Note: the PDK is modified. The flow below ran on ASAP7 with modified .lib files, in which the cells' delays, pin capacitances and power were randomly rescaled. The results are therefore not those of the original ASAP7. The other PDK files (.lef, .gds, wire RC) are unchanged.

[src/rtl/sha256_round_ctrl.sv]
`default_nettype none
// ============================================================================
// Module  : sha256_round_ctrl
// Brief   : Sequences one SHA-256 block compression, one round per clock.
// Revision: 1.0
// ============================================================================
module sha256_round_ctrl #(
    parameter int ROUNDS = 64
) (
    input  logic         clk,
    input  logic         rst_n,
    input  logic         start,
    input  logic [255:0] hin,
    input  logic         msg_valid,
    output logic         msg_ready,
    input  logic [31:0]  msg_word,
    output logic [5:0]   k_idx,
    input  logic [31:0]  k_word,
    output logic         busy,
    output logic         dout_valid,
    output logic [255:0] dout,
    input  logic         dout_ack
);

    typedef enum logic [2:0] {
        S_IDLE  = 3'd0,
        S_LOAD  = 3'd1,
        S_ROUND = 3'd2,
        S_FINAL = 3'd3,
        S_DONE  = 3'd4
    } state_t;

    localparam logic [5:0] c_last_round = 6'(ROUNDS - 1);

    state_t       r_state;
    logic [255:0] r_hin;
    logic [31:0]  r_a, r_b, r_c, r_d, r_e, r_f, r_g, r_h;
    logic [31:0]  r_w [16];
    logic [3:0]   r_wcnt;

    logic [31:0]  w_wt;
    logic [31:0]  w_t1;
    logic [31:0]  w_t2;

    function automatic logic [31:0] bsig0(input logic [31:0] x);
        return {x[1:0], x[31:2]} ^ {x[12:0], x[31:13]} ^ {x[21:0], x[31:22]};
    endfunction

    function automatic logic [31:0] bsig1(input logic [31:0] x);
        return {x[5:0], x[31:6]} ^ {x[10:0], x[31:11]} ^ {x[24:0], x[31:25]};
    endfunction

    function automatic logic [31:0] ssig0(input logic [31:0] x);
        return {x[6:0], x[31:7]} ^ {x[17:0], x[31:18]} ^ {3'b000, x[31:3]};
    endfunction

    function automatic logic [31:0] ssig1(input logic [31:0] x);
        return {x[16:0], x[31:17]} ^ {x[18:0], x[31:19]} ^ {10'd0, x[31:10]};
    endfunction

    function automatic logic [31:0] f_ch(input logic [31:0] e, input logic [31:0] f,
                                         input logic [31:0] g);
        return (e & f) ^ (~e & g);
    endfunction

    function automatic logic [31:0] f_maj(input logic [31:0] a, input logic [31:0] b,
                                          input logic [31:0] c);
        return (a & b) ^ (a & c) ^ (b & c);
    endfunction

    // The buffer is a shift register: r_w[0] is always W[t-16], so the
    // schedule taps sit at fixed positions (t-15 -> 1, t-7 -> 9, t-2 -> 14).
    always_comb begin
        w_wt = '0;
        w_t1 = '0;
        w_t2 = '0;
        if (k_idx < 6'd16) begin
            w_wt = r_w[0];
        end else begin
            w_wt = ssig1(r_w[14]) + r_w[9] + ssig0(r_w[1]) + r_w[0];
        end
        w_t1 = r_h + bsig1(r_e) + f_ch(r_e, r_f, r_g) + k_word + w_wt;
        w_t2 = bsig0(r_a) + f_maj(r_a, r_b, r_c);
    end

    always_ff @(posedge clk or negedge rst_n) begin
        if (!rst_n) begin
            r_state    <= S_IDLE;
            r_hin      <= '0;
            r_a        <= '0;
            r_b        <= '0;
            r_c        <= '0;
            r_d        <= '0;
            r_e        <= '0;
            r_f        <= '0;
            r_g        <= '0;
            r_h        <= '0;
            for (int i = 0; i < 16; i++) begin
                r_w[i] <= '0;
            end
            r_wcnt     <= '0;
            k_idx      <= '0;
            msg_ready  <= 1'b0;
            busy       <= 1'b0;
            dout_valid <= 1'b0;
            dout       <= '0;
        end else begin
            case (r_state)
                S_IDLE: begin
                    if (start) begin
                        r_hin     <= hin;
                        {r_a, r_b, r_c, r_d, r_e, r_f, r_g, r_h} <= hin;
                        r_wcnt    <= '0;
                        msg_ready <= 1'b1;
                        busy      <= 1'b1;
                        r_state   <= S_LOAD;
                    end
                end
                S_LOAD: begin
                    if (msg_valid) begin
                        for (int i = 0; i < 15; i++) begin
                            r_w[i] <= r_w[i + 1];
                        end
                        r_w[15] <= msg_word;
                        r_wcnt  <= r_wcnt + 4'd1;
                        if (r_wcnt == 4'd15) begin
                            msg_ready <= 1'b0;
                            k_idx     <= '0;
                            r_state   <= S_ROUND;
                        end
                    end
                end
                S_ROUND: begin
                    for (int i = 0; i < 15; i++) begin
                        r_w[i] <= r_w[i + 1];
                    end
                    r_w[15] <= w_wt;
                    r_h     <= r_g;
                    r_g     <= r_f;
                    r_f     <= r_e;
                    r_e     <= r_d + w_t1;
                    r_d     <= r_c;
                    r_c     <= r_b;
                    r_b     <= r_a;
                    r_a     <= w_t1 + w_t2;
                    if (k_idx == c_last_round) begin
                        k_idx   <= '0;
                        r_state <= S_FINAL;
                    end else begin
                        k_idx   <= k_idx + 6'd1;
                    end
                end
                S_FINAL: begin
                    dout <= {r_hin[255:224] + r_a, r_hin[223:192] + r_b,
                             r_hin[191:160] + r_c, r_hin[159:128] + r_d,
                             r_hin[127:96]  + r_e, r_hin[95:64]   + r_f,
                             r_hin[63:32]   + r_g, r_hin[31:0]    + r_h};
                    dout_valid <= 1'b1;
                    r_state    <= S_DONE;
                end
                S_DONE: begin
                    if (dout_ack) begin
                        dout_valid <= 1'b0;
                        busy       <= 1'b0;
                        r_state    <= S_IDLE;
                    end
                end
                default: begin
                    r_state <= S_IDLE;
                end
            endcase
        end
    end

endmodule
`default_nettype wire

[config.mk]
export PLATFORM = asap7
export DESIGN_NAME = sha256_round_ctrl
export DESIGN_NICKNAME = d
export VERILOG_FILES = /design/src/rtl/sha256_round_ctrl.sv
export SDC_FILE = /design/constraint.sdc
export NUM_CORES = 2
export LEC_CHECK = 0
export ABC_AREA = 1
export BUFFER_PORTS_ARGS = -buffer_cell BUFx2_ASAP7_75t_R
export CAP_MARGIN = 20
export CORE_MARGIN = 1
export CORE_UTILIZATION = 47
export CORNER = TC
export CTS_CLUSTER_DIAMETER = 10
export DETAILED_ROUTE_END_ITERATION = 10
export GPL_ROUTABILITY_DRIVEN = 0
export MAX_ROUTING_LAYER = M5
export PLACE_DENSITY = 0.69
export SETUP_SLACK_MARGIN = 40.0
export SLEW_MARGIN = 20
export SYNTH_ARGS = -nofsm -noshare
export SYNTH_HDL_FRONTEND = slang
export SYNTH_SLANG_ARGS = --single-unit
export TC_NLDM_LIB_FILES = /design/modified/asap7sc7p5t_AO_RVT_TT_nldm_211120.lib /design/modified/asap7sc7p5t_INVBUF_RVT_TT_nldm_220122.lib /design/modified/asap7sc7p5t_OA_RVT_TT_nldm_211120.lib /design/modified/asap7sc7p5t_SIMPLE_RVT_TT_nldm_211120.lib /design/modified/asap7sc7p5t_SEQ_RVT_TT_nldm_220123.lib
[constraint.sdc]
# times in ps, capacitances in fF
create_clock -name clk -period 2100 [get_ports clk]
set_input_delay 210 -clock clk [delete_from_list [all_inputs] [get_ports clk]]
set_output_delay 210 -clock clk [all_outputs]
set_load 10 [all_outputs]
[asap7_excerpts/config.mk]
# From asap7/config.mk (excerpt)
# The design's config.mk overrides what is set with ?=.
export DONT_USE_CELLS          = *x1p*_ASAP7* *xp*_ASAP7*
export DONT_USE_CELLS          += SDF* ICG*
export IO_PLACER_H             ?= M4
export IO_PLACER_V             ?= M5
export PLACE_DENSITY ?= 0.60
export MIN_ROUTING_LAYER       ?= M2
export MIN_CLK_ROUTING_LAYER   ?= M4
export MAX_ROUTING_LAYER       ?= M7
[asap7_excerpts/tech.lef]
# From asap7/lef/asap7_tech_1x_201209.lef (excerpt)
LAYER M1
  TYPE ROUTING ;
  DIRECTION VERTICAL ;
  PITCH 0.036 ;
  WIDTH 0.018 ;
END M1
LAYER M2
  TYPE ROUTING ;
  DIRECTION HORIZONTAL ;
  WIDTH 0.018 ;
  PITCH 0.045 0.036 ;
END M2
LAYER M3
  TYPE ROUTING ;
  DIRECTION VERTICAL ;
  PITCH 0.036 ;
  WIDTH 0.018 ;
END M3
LAYER M4
  TYPE ROUTING ;
  DIRECTION HORIZONTAL ;
  PITCH 0.048 ;
  WIDTH 0.024 ;
END M4
LAYER M5
  TYPE ROUTING ;
  DIRECTION VERTICAL ;
  PITCH 0.048 ;
  WIDTH 0.024 ;
END M5
LAYER M6
  TYPE ROUTING ;
  DIRECTION HORIZONTAL ;
  PITCH 0.064 ;
  WIDTH 0.032 ;
END M6
LAYER M7
  TYPE ROUTING ;
  DIRECTION VERTICAL ;
  PITCH 0.064 ;
  WIDTH 0.032 ;
  TYPE ROUTING ;
  DIRECTION VERTICAL ;
END M7
# From asap7/lef/asap7sc7p5t_28_R_1x_220121a.lef (excerpt)
SITE asap7sc7p5t
  CLASS CORE ;
  SIZE 0.054 BY 0.270 ;
END asap7sc7p5t
[asap7_excerpts/setRC.tcl]
# From asap7/setRC.tcl (excerpt)
# kohm/um and fF/um, for estimates until the routed wires are extracted.
set_layer_rc -layer M2 -resistance 4.62311E-02 -capacitance 1.84542E-01
set_layer_rc -layer M3 -resistance 3.63251E-02 -capacitance 1.53955E-01
set_layer_rc -layer M4 -resistance 2.03083E-02 -capacitance 1.89434E-01
set_layer_rc -layer M5 -resistance 1.93005E-02 -capacitance 1.71593E-01
set_layer_rc -layer M6 -resistance 1.18619E-02 -capacitance 1.76146E-01
set_layer_rc -layer M7 -resistance 1.25311E-02 -capacitance 1.47030E-01
set_wire_rc -signal -resistance 3.23151E-02 -capacitance 1.73323E-01
set_wire_rc -clock -resistance 5.13971E-02 -capacitance 1.44549E-01
[asap7_excerpts/modified/cells.lib]
/* Modified .lib (not the original ASAP7 values) */
/* An excerpt, not the whole library; the values are the modified ones that the flow read. It holds,
   for a selection of cell families, the type with the most instances after synthesis. It also
   covers part of the worst setup path after synthesis. Delay tables are given for some arcs of that
   path, cut to the rows and columns near its slews and loads. Where several tables fit an arc's
   edges, the slowest sets its delay; tables that set no delay on this path are left out. The other
   tables are samples, cut to their first index points. Units and nominal conditions, the same in
   each file, are given once. Other cells, attributes and tables are omitted. */
/* /design/modified/asap7sc7p5t_AO_RVT_TT_nldm_211120.lib (modified) */
library (asap7sc7p5t_AO_RVT_TT_nldm_211120) {
  delay_model : table_lookup;
  capacitive_load_unit (1,ff);
  leakage_power_unit : "1pW";
  time_unit : "1ps";
  voltage_unit : "1V";
  nom_voltage : 0.7;
  lu_table_template (delay_template_7x7_x1) {
    variable_1 : input_net_transition;
    variable_2 : total_output_net_capacitance;
  }
  power_lut_template (power_template_7x7_x1) {
    variable_1 : input_transition_time;
    variable_2 : total_output_net_capacitance;
  }
  cell (AO21x1_ASAP7_75t_R) {
    area : 0.08748;
    leakage_power () {
      value : 158.946;
    }
    pin (Y) {
      direction : output;
      function : "(A1 * A2) + (B)";
      internal_power () {
        related_pin : "B";
        when : "(!A1 * !A2)";
        rise_power (power_template_7x7_x1) {
          index_1 ("5, 10, 20");
          index_2 ("0.72, 1.44, 2.88");
          values ( \
            "0.169801, 0.176612, 0.182188", \
            "0.162812, 0.169238, 0.175019", \
            "0.155964, 0.16138, 0.168675" \
          );
        }
      }
    }
    pin (A1) {
      direction : input;
      capacitance : 0.45038;
    }
    pin (A2) {
      direction : input;
      capacitance : 0.461716;
    }
    pin (B) {
      direction : input;
      capacitance : 0.462297;
    }
  }
  cell (AOI21x1_ASAP7_75t_R) {
    area : 0.11664;
    pin (Y) {
      direction : output;
      function : "(!A1 * !B) + (!A2 * !B)";
      timing () {
        related_pin : "A2";
        timing_sense : negative_unate;
        timing_type : combinational;
        cell_fall (delay_template_7x7_x1) {
          index_1 ("20, 40, 80");
          index_2 ("1.44, 2.88");
          values ( \
            "22.4472, 29.7373", \
            "28.1894, 36.6789", \
            "36.2717, 46.918" \
          );
        }
      }
    }
    pin (A1) {
      direction : input;
      capacitance : 0.901141;
    }
    pin (A2) {
      direction : input;
      capacitance : 0.780264;
    }
    pin (B) {
      direction : input;
      capacitance : 0.91884;
    }
  }
}
/* /design/modified/asap7sc7p5t_INVBUF_RVT_TT_nldm_220122.lib (modified) */
library (asap7sc7p5t_INVBUF_RVT_TT_nldm_211120) {
  lu_table_template (delay_template_7x7_x1) {
    variable_1 : input_net_transition;
    variable_2 : total_output_net_capacitance;
  }
  cell (BUFx2_ASAP7_75t_R) {
    area : 0.0729;
    leakage_power () {
      value : 255.117;
    }
    pin (Y) {
      direction : output;
      function : "A";
      timing () {
        related_pin : "A";
        timing_sense : positive_unate;
        timing_type : combinational;
        cell_rise (delay_template_7x7_x1) {
          index_1 ("10, 20");
          index_2 ("1.44, 2.88");
          values ( \
            "17.8019, 20.8899", \
            "20.8752, 23.9841" \
          );
        }
      }
    }
    pin (A) {
      direction : input;
      capacitance : 0.427423;
    }
  }
  cell (INVx1_ASAP7_75t_R) {
    area : 0.04374;
    leakage_power () {
      value : 46.0429;
    }
    pin (Y) {
      direction : output;
      function : "!A";
      timing () {
        related_pin : "A";
        timing_sense : negative_unate;
        timing_type : combinational;
        cell_rise (delay_template_7x7_x1) {
          index_1 ("40, 80");
          index_2 ("0.72, 1.44, 2.88");
          values ( \
            "23.8486, 31.4619, 42.9189", \
            "32.0474, 42.7474, 58.8859" \
          );
        }
      }
    }
    pin (A) {
      direction : input;
      capacitance : 0.576533;
    }
  }
}
/* /design/modified/asap7sc7p5t_OA_RVT_TT_nldm_211120.lib (modified) */
library (asap7sc7p5t_OA_RVT_TT_nldm_211120) {
  lu_table_template (delay_template_7x7_x1) {
    variable_1 : input_net_transition;
    variable_2 : total_output_net_capacitance;
  }
  cell (OAI21x1_ASAP7_75t_R) {
    area : 0.11664;
    leakage_power () {
      value : 240.946;
    }
    pin (Y) {
      direction : output;
      function : "(!A1 * !A2) + (!B)";
      timing () {
        related_pin : "A2";
        timing_sense : negative_unate;
        timing_type : combinational;
        cell_fall (delay_template_7x7_x1) {
          index_1 ("10, 20, 40");
          index_2 ("0.72, 1.44, 2.88");
          values ( \
            "15.8302, 19.4762, 26.6577", \
            "19.236, 23.3517, 30.8847", \
            "24.3274, 29.2991, 38.0176" \
          );
        }
      }
    }
    pin (A1) {
      direction : input;
      capacitance : 0.901044;
    }
    pin (A2) {
      direction : input;
      capacitance : 0.771523;
    }
    pin (B) {
      direction : input;
      capacitance : 1.01306;
    }
  }
}
/* /design/modified/asap7sc7p5t_SIMPLE_RVT_TT_nldm_211120.lib (modified) */
library (asap7sc7p5t_SIMPLE_RVT_TT_nldm_211120) {
  lu_table_template (delay_template_7x7_x1) {
    variable_1 : input_net_transition;
    variable_2 : total_output_net_capacitance;
  }
  power_lut_template (power_template_7x7_x1) {
    variable_1 : input_transition_time;
    variable_2 : total_output_net_capacitance;
  }
  cell (AND3x1_ASAP7_75t_R) {
    area : 0.08748;
    leakage_power () {
      value : 112.851;
    }
    pin (Y) {
      direction : output;
      function : "(A * B * C)";
      timing () {
        related_pin : "C";
        timing_sense : positive_unate;
        timing_type : combinational;
        cell_rise (delay_template_7x7_x1) {
          index_1 ("10, 20, 40, 80");
          index_2 ("0.72, 1.44, 2.88");
          values ( \
            "24.7701, 28.5872, 35.1776", \
            "26.5565, 30.3637, 36.9381", \
            "29.5165, 33.417, 40.0902", \
            "34.0498, 38.0322, 44.8295" \
          );
        }
      }
    }
    pin (A) {
      direction : input;
      capacitance : 0.583857;
    }
    pin (B) {
      direction : input;
      capacitance : 0.547485;
    }
    pin (C) {
      direction : input;
      capacitance : 0.546767;
    }
  }
  cell (FAx1_ASAP7_75t_R) {
    area : 0.20412;
    leakage_power () {
      value : 384.062;
    }
    pin (CON) {
      direction : output;
      function : "(!A * !B) + (!A * !CI) + (!B * !CI)";
      timing () {
        related_pin : "CI";
        timing_sense : negative_unate;
        timing_type : combinational;
        when : "(A * !B)";
        cell_fall (delay_template_7x7_x1) {
          index_1 ("10, 20");
          index_2 ("0.72, 1.44");
          values ( \
            "22.8824, 29.0983", \
            "27.3837, 33.6387" \
          );
        }
      }
    }
    pin (SN) {
      direction : output;
      function : "(A * B * !CI) + (A * !B * CI) + (!A * B * CI) + (!A * !B * !CI)";
    }
    pin (A) {
      direction : input;
      capacitance : 1.62599;
    }
    pin (B) {
      direction : input;
      capacitance : 1.77707;
    }
    pin (CI) {
      direction : input;
      capacitance : 1.33007;
    }
  }
  cell (NAND2x1_ASAP7_75t_R) {
    area : 0.08748;
    leakage_power () {
      value : 82.112;
    }
    pin (Y) {
      direction : output;
      function : "(!A) + (!B)";
      timing () {
        related_pin : "B";
        timing_sense : negative_unate;
        timing_type : combinational;
        cell_rise (delay_template_7x7_x1) {
          index_1 ("20, 40, 80");
          index_2 ("0.72, 1.44, 2.88");
          values ( \
            "18.7648, 23.6597, 31.9386", \
            "25.064, 31.7423, 42.1395", \
            "34.0553, 43.2821, 57.3673" \
          );
        }
      }
    }
    pin (A) {
      direction : input;
      capacitance : 0.910968;
    }
    pin (B) {
      direction : input;
      capacitance : 0.911105;
    }
  }
  cell (NOR2x1_ASAP7_75t_R) {
    area : 0.08748;
    leakage_power () {
      value : 91.0897;
    }
    pin (Y) {
      direction : output;
      function : "(!A * !B)";
      timing () {
        related_pin : "B";
        timing_sense : negative_unate;
        timing_type : combinational;
        cell_rise (delay_template_7x7_x1) {
          index_1 ("5, 10");
          index_2 ("0.72, 1.44");
          values ( \
            "12.7409, 17.3025", \
            "15.0558, 19.7306" \
          );
        }
      }
      internal_power () {
        related_pin : "B";
        rise_power (power_template_7x7_x1) {
          index_1 ("5, 10");
          index_2 ("0.72, 1.44, 2.88");
          values ( \
            "0.301067, 0.306967, 0.311207", \
            "0.291522, 0.300601, 0.30312" \
          );
        }
      }
    }
    pin (A) {
      direction : input;
      capacitance : 0.781061;
    }
    pin (B) {
      direction : input;
      capacitance : 0.7934;
    }
  }
  cell (OR3x1_ASAP7_75t_R) {
    area : 0.08748;
    leakage_power () {
      value : 171.889;
    }
    pin (Y) {
      direction : output;
      function : "(A) + (B) + (C)";
      timing () {
        related_pin : "A";
        timing_sense : positive_unate;
        timing_type : combinational;
        cell_rise (delay_template_7x7_x1) {
          index_1 ("5, 10");
          index_2 ("0.72, 1.44");
          values ( \
            "21.6867, 26.6749", \
            "24.4181, 29.3969" \
          );
        }
      }
    }
    pin (A) {
      direction : input;
      capacitance : 0.508698;
    }
    pin (B) {
      direction : input;
      capacitance : 0.475633;
    }
    pin (C) {
      direction : input;
      capacitance : 0.475879;
    }
  }
  cell (TIEHIx1_ASAP7_75t_R) {
    area : 0.04374;
    leakage_power () {
      value : 1.5783;
    }
    pin (H) {
      direction : output;
      function : "1";
    }
  }
  cell (XOR2x2_ASAP7_75t_R) {
    area : 0.16038;
    leakage_power () {
      value : 323.048;
    }
    pin (Y) {
      direction : output;
      function : "(A * !B) + (!A * B)";
      timing () {
        related_pin : "A";
        timing_sense : positive_unate;
        timing_type : combinational;
        when : "!B";
        cell_fall (delay_template_7x7_x1) {
          index_1 ("20, 40, 80, 160");
          index_2 ("1.44, 2.88");
          values ( \
            "37.8384, 42.282", \
            "45.8657, 50.3119", \
            "58.1625, 62.8246", \
            "74.9562, 80.0478" \
          );
        }
      }
    }
    pin (A) {
      direction : input;
      capacitance : 0.773503;
    }
    pin (B) {
      direction : input;
      capacitance : 0.816506;
    }
  }
}
/* /design/modified/asap7sc7p5t_SEQ_RVT_TT_nldm_220123.lib (modified) */
library (asap7sc7p5t_SEQ_RVT_TT_nldm_220123) {
  lu_table_template (delay_template_7x7) {
    variable_1 : input_net_transition;
    variable_2 : total_output_net_capacitance;
  }
  power_lut_template (passive_power_template_7x1) {
    variable_1 : input_transition_time;
  }
  cell (DFFASRHQNx1_ASAP7_75t_R) {
    area : 0.37908;
    leakage_power () {
      value : 412.634;
    }
    pin (QN) {
      direction : output;
      function : "IQN";
      timing () {
        related_pin : "CLK";
        timing_sense : non_unate;
        timing_type : rising_edge;
        cell_fall (delay_template_7x7) {
          index_1 ("5, 10, 20");
          index_2 ("2.88, 5.76");
          values ( \
            "88.0531, 105.645", \
            "90.3185, 107.911", \
            "94.7211, 112.316" \
          );
        }
      }
    }
    pin (CLK) {
      direction : input;
      capacitance : 0.453641;
      internal_power () {
        when : "(!D * !RESETN * !SETN * !QN)";
        rise_power (passive_power_template_7x1) {
          index_1 ("5, 10, 20");
          values ( \
            "0.336438, 0.332776, 0.326627" \
          );
        }
      }
    }
    pin (D) {
      direction : input;
      capacitance : 0.550445;
    }
    pin (RESETN) {
      direction : input;
      capacitance : 0.724994;
    }
    pin (SETN) {
      direction : input;
      capacitance : 1.05786;
    }
    ff (IQN,IQNN) {
      clear : "!SETN";
      clocked_on : "CLK";
      next_state : "!D";
      preset : "!RESETN";
    }
  }
}
# results with the modified .lib
# Cells and area after synthesis, for the excerpt's cell types
# synth_cells_by_type
cell	count	area_um2
AO21x1	1692	148.016
INVx1	1402	61.323
DFFASRHQNx1	1296	491.288
NOR2x1	1158	101.302
AND3x1	770	67.360
XOR2x2	626	100.398
BUFx2	525	38.272
NAND2x1	244	21.345
AOI21x1	240	27.994
FAx1	216	44.090
OAI21x1	141	16.446
OR3x1	21	1.837
TIEHIx1	1	0.044
types not in the excerpt (26)	939	110.487
total	9271	1230.202

# Cell delays on the worst setup path before layout
# OpenSTA, ideal clock, no wires.
# synth_path_start
path_type	register -> register
launch_clk_at_ps	0.0
# synth_arcs
cell	pins	edges	in_slew_ps	fanout	load_cap_fF	cell_delay_ps	t_out_ps
DFFASRHQNx1	CLK to QN	rise to fall	0.0	4	2.97	86.3	86.3
XOR2x2	A to Y	fall to fall	50.7	1	0.77	47.1	133.4
XOR2x2	A to Y	fall to rise	13.0	1	1.33	42.4	175.8
FAx1	CI to CON	rise to fall	15.6	1	0.58	24.1	200.0
FAx1	CON to SN	fall to rise	42.1	1	0.58	30.4	230.3
INVx1	A to Y	rise to fall	51.2	1	1.78	32.3	262.6
FAx1	B to CON	fall to rise	35.9	3	2.28	62.0	324.6
FAx1	CON to SN	rise to fall	95.6	2	1.45	47.1	371.7
INVx1	A to Y	fall to rise	71.4	1	0.55	27.9	399.6
AND3x1	C to Y	rise to rise	32.2	1	0.43	26.8	426.4
BUFx2	A to Y	rise to rise	12.9	3	2.57	21.1	447.5
FAx1	CI to CON	rise to fall	14.5	1	0.58	23.7	471.2
[... 27 more ...]	--	--	--	--	--	--	--
NAND2x1	B to Y	fall to rise	23.8	2	1.24	23.8	1689.8
AOI21x1	A2 to Y	rise to fall	32.3	3	2.14	29.9	1719.7
AND3x1	A to Y	fall to fall	40.9	1	0.79	24.4	1744.1
NOR2x1	B to Y	fall to rise	9.8	2	1.37	19.2	1763.3
INVx1	A to Y	rise to fall	26.8	1	0.44	14.8	1778.1
AO21x1	A1 to Y	fall to fall	15.3	2	1.68	45.0	1823.2
NAND2x1	B to Y	fall to rise	27.0	3	2.13	30.8	1854.0
OAI21x1	A2 to Y	rise to fall	36.8	1	0.77	23.9	1877.9
XOR2x2	A to Y	fall to fall	30.6	1	0.77	40.0	1917.9
XOR2x2	A to Y	fall to rise	12.2	1	0.77	40.3	1958.2
OAI21x1	A2 to Y	rise to fall	12.2	1	0.91	17.6	1975.8
NAND2x1	B to Y	fall to rise	25.5	1	0.55	19.2	1995.0
# synth_path_end
arrival_ps	1995.0
required_time_ps	2062.5
setup_slack_ps	67.5

# results with the modified .lib
==> out/results.ini <==
[die]
rows = 189
die_area_mm2 = 0.002826
ios = 590
core-area_mm2 = 0.002607
die_y_um = 53.16
die_width_um = 53.16
start_util = 0.4719

[synth]
ys_ff_latch = 1296
ys_warn_count = 1
synth.cell_area_mm2 = 0.001230
ys_seq_area_frac = 0.3994
yosysTopAreaCell = DFFASRHQNx1
syn_inst = 9271
synth_area_leaders = DFFASRHQNx1 40%, AO21x1 12%, NOR2x1 8.2%
synth-main-ff-cell = DFFASRHQNx1
synth-async-reset-ratio = 1.000
synth_cell_types = 39
yosys.area.top_type_share = 0.3994
syn_area_per_cell_um2 = 0.1327

[timing]
drv_slew = 0
rsz0062_at_grt = yes
clock_skew_ps = 11.76
layout_min_cycle_time_ps = 2042
worst_slack_ps = 57.53
max_freq_ghz = 0.4896
fin_crit_sh = 0.9726
setup_viol = 0
tightestPinTransition_ps = 295.3
max_slew_margin = 0.07718
final-hold-violation-count = 0

[final_layout]
diodes = 0
area_growth_syn_to_layout_pct = 12.91
nets = 11470
final.fill_count = 13260
finalInstanceArea_mm2 = 0.001389
final_layout_size_suffix_gt1_frac = 0.2112

[place]
portBuffers = 589
hpwl_um = 26660
place_ws_ps = -116.0
placed_area_mm2 = 0.001320

[drt]
wirelength_m2_um = 11740
drtIter0Drc = 2793
m3_length_um = 16880
drc = 0
drt-total-wl_um = 34990
ant_nets = 0
drtPass1Iterations = 6
via_per_inst = 7.756
wl_m4_um = 5107
vias = 89820
wl_per_cell_um = 3.021

[global_route]
grt_pass1_wl_um = 49570
grt_pass1_vias = 77100
grt_max_degree = 184
track_usage = 0.1872
gr-total-overflow = 0

[cts]
clk_pin_slew_worst_paths_ps = 15
cts.sinks = 1296
htreeDepth = 3
cts_tree = done
clk_latency_ps = 99
clock-root-buffer = BUFx16f
cts_hold_buf = 0
cts.path.max_buffers = 3
numCtsBuffers = 97

[worst_setup_path]
endpoint_kind = register
path_max_fanout = 4
crit_buf_inv = 7
worstPathArrival_ps = 2105
critPathLaunchType = register
critPathMostFrequentCell = FAx1
crit_slowest_cell = FAx1
critPathMaxStageDelay_ps = 123
worstSetupPathType = reg -> reg
cp.required_ps = 2162
path_delay_family = compound AO/OA/AOI/OAI gates

[flow_run]
maxCapViolations = 0

[outcome]
status = complete, no violations

[worst_hold_path]
worstHoldPathType = reg -> reg

## stage by stage
| step | setup TNS [ps] | hold WS (ps) | cells | util |
|---|---|---|---|---|
| 5_1_grt | -25.82 | 82.59 | 11580 | 0.5329 |
| 3_5_place_dp | -428.5 | 80.32 | 11290 | 0.5062 |
| 6_report | 0 | 79.29 | 11580 | 0.5329 |
| 2_1_floorplan | 0 | 76.37 | 10570 | - |
| 3_3_place_gp | -290.1 | 79.80 | 11290 | 0.5054 |
| 4_1_cts | 0 | 80.30 | 11490 | 0.5278 |
## metal layers
layer	track usage	vias to the layer above	part of all wire
M6	-	0	0
M1	-	31150	-
M3	0.2879	7263	0.48
M4	0.05480	805	0.15
M2	0.3321	50600	0.34
M5	0.03237	0	0.036
M7	-	-	0
## Yosys cell counts (68+ instances only)
| cell type | count |
|---|---|
| AND2x2 | 383 |
| AND3x1 | 770 |
| AO21x1 | 1692 |
| AO221x1 | 68 |
| AOI21x1 | 240 |
| BUFx2 | 525 |
| DFFASRHQNx1 | 1296 |
| FAx1 | 216 |
| INVx1 | 1402 |
| NAND2x1 | 244 |
| NOR2x1 | 1158 |
| OA21x2 | 103 |
| OAI21x1 | 141 |
| OAI22x1 | 72 |
| XNOR2x2 | 130 |
| XOR2x2 | 626 |
## flip-flops by register name (all words and copies together), names as in the netlist
signal      flops
busy            1
dout          256
dout_valid      1
k_idx           6
msg_ready       1
r_a            32
r_b            32
r_c            32
r_d            32
r_e            32
r_f            32
r_g            32
r_h            32
r_hin         256
r_state         3
r_w           512
r_wcnt          4
## cell usage in the layout, fill, tap and decap left out, types with 26 or more instances in the layout
master / netlist / final
AND2x2: 383 / 383
XNOR2x2: 130 / 130
BUFx3: 0 / 154
BUFx16f: 0 / 43
OA21x2: 103 / 103
BUFx24: 0 / 90
NAND2x1: 244 / 243
XOR2x2: 626 / 626
BUFx6f: 2 / 35
DFFASRHQNx1: 1296 / 1296
FAx1: 216 / 216
NOR2x1: 1158 / 1156
OAI22x1: 72 / 72
INVx1: 1402 / 1386
AOI21x1: 240 / 240
AO21x1: 1692 / 1686
BUFx2: 525 / 588
TIEHIx1: 1 / 1296
AND3x1: 770 / 770
INVx2: 4 / 26
OAI21x1: 141 / 141
MAJx2: 43 / 43
AO221x1: 68 / 68
## path summary, 6_finish.rpt
path / slack [ps] / endpoint / startpoint / depth (start not counted)
worst max-delay path: 58 / r_a[31]$_DFFE_PN0P_ / r_w[52]$_DFFE_PN0P_ / 45
worst min-delay path: 79 / dout[224]$_DFFE_PN0P_ / dout[224]$_DFFE_PN0P_ / 1
worst max register to register: 58 / r_a[31]$_DFFE_PN0P_ / r_w[52]$_DFFE_PN0P_ / 45
worst min register to register: 79 / dout[224]$_DFFE_PN0P_ / dout[224]$_DFFE_PN0P_ / 1
max in group asynchronous: 1469 / k_idx[1]$_DFFE_PN0P_ / rst_n / 5
min in group asynchronous: 107 / dout[170]$_DFFE_PN0P_ / rst_n / 1
## worst register-to-register path, delay by kind of cell (launching register included)
kind | cells | stage delay (ps)
xor+xnor | 7 | 287
compound gates | 16 | 617
flops | 1 | 82
fa+ha+maj | 6 | 595
buf+inv | 7 | 178
simple gates | 9 | 248
## final cells by class
class                   count  area (µm²)  share of cell area
repair buffers            794       68.67             0.04944
inverters                1408       62.15             0.04475
well taps                 569       16.59             0.01194
clock buffers             123       46.71             0.03363
clock inverters            56       8.223            0.005920
flip-flops and latches   1296       491.3              0.3537
tie cells                1296       56.69             0.04081
multi-input cells        6038       638.7              0.4598
## logic make-up after synthesis
logic type / after synthesis / synth area share
AND/OR/NAND/NOR: 2623 / 0.1880
AO/OA/AOI/OAI: 2400 / 0.1920
buffers and inverters: 1936 / 0.08162
flip-flops: 1296 / 0.3994
XOR/XNOR: 756 / 0.09856
adder cells (fa/ha/maj): 259 / 0.04043
other: 1 / 0.00003556
## what timing repair did
| item | CTS | global route |
|---|---|---|
| setup buffers | 15 | 72 |
| endpoints found under the setup margin | 12 | 11 |
| resized for setup | 4 | 17 |
| pin swaps | 24 | 107 |
Power is not shown: default switching activity piles up to over one toggle a cycle in this logic, so the estimate is an artifact.
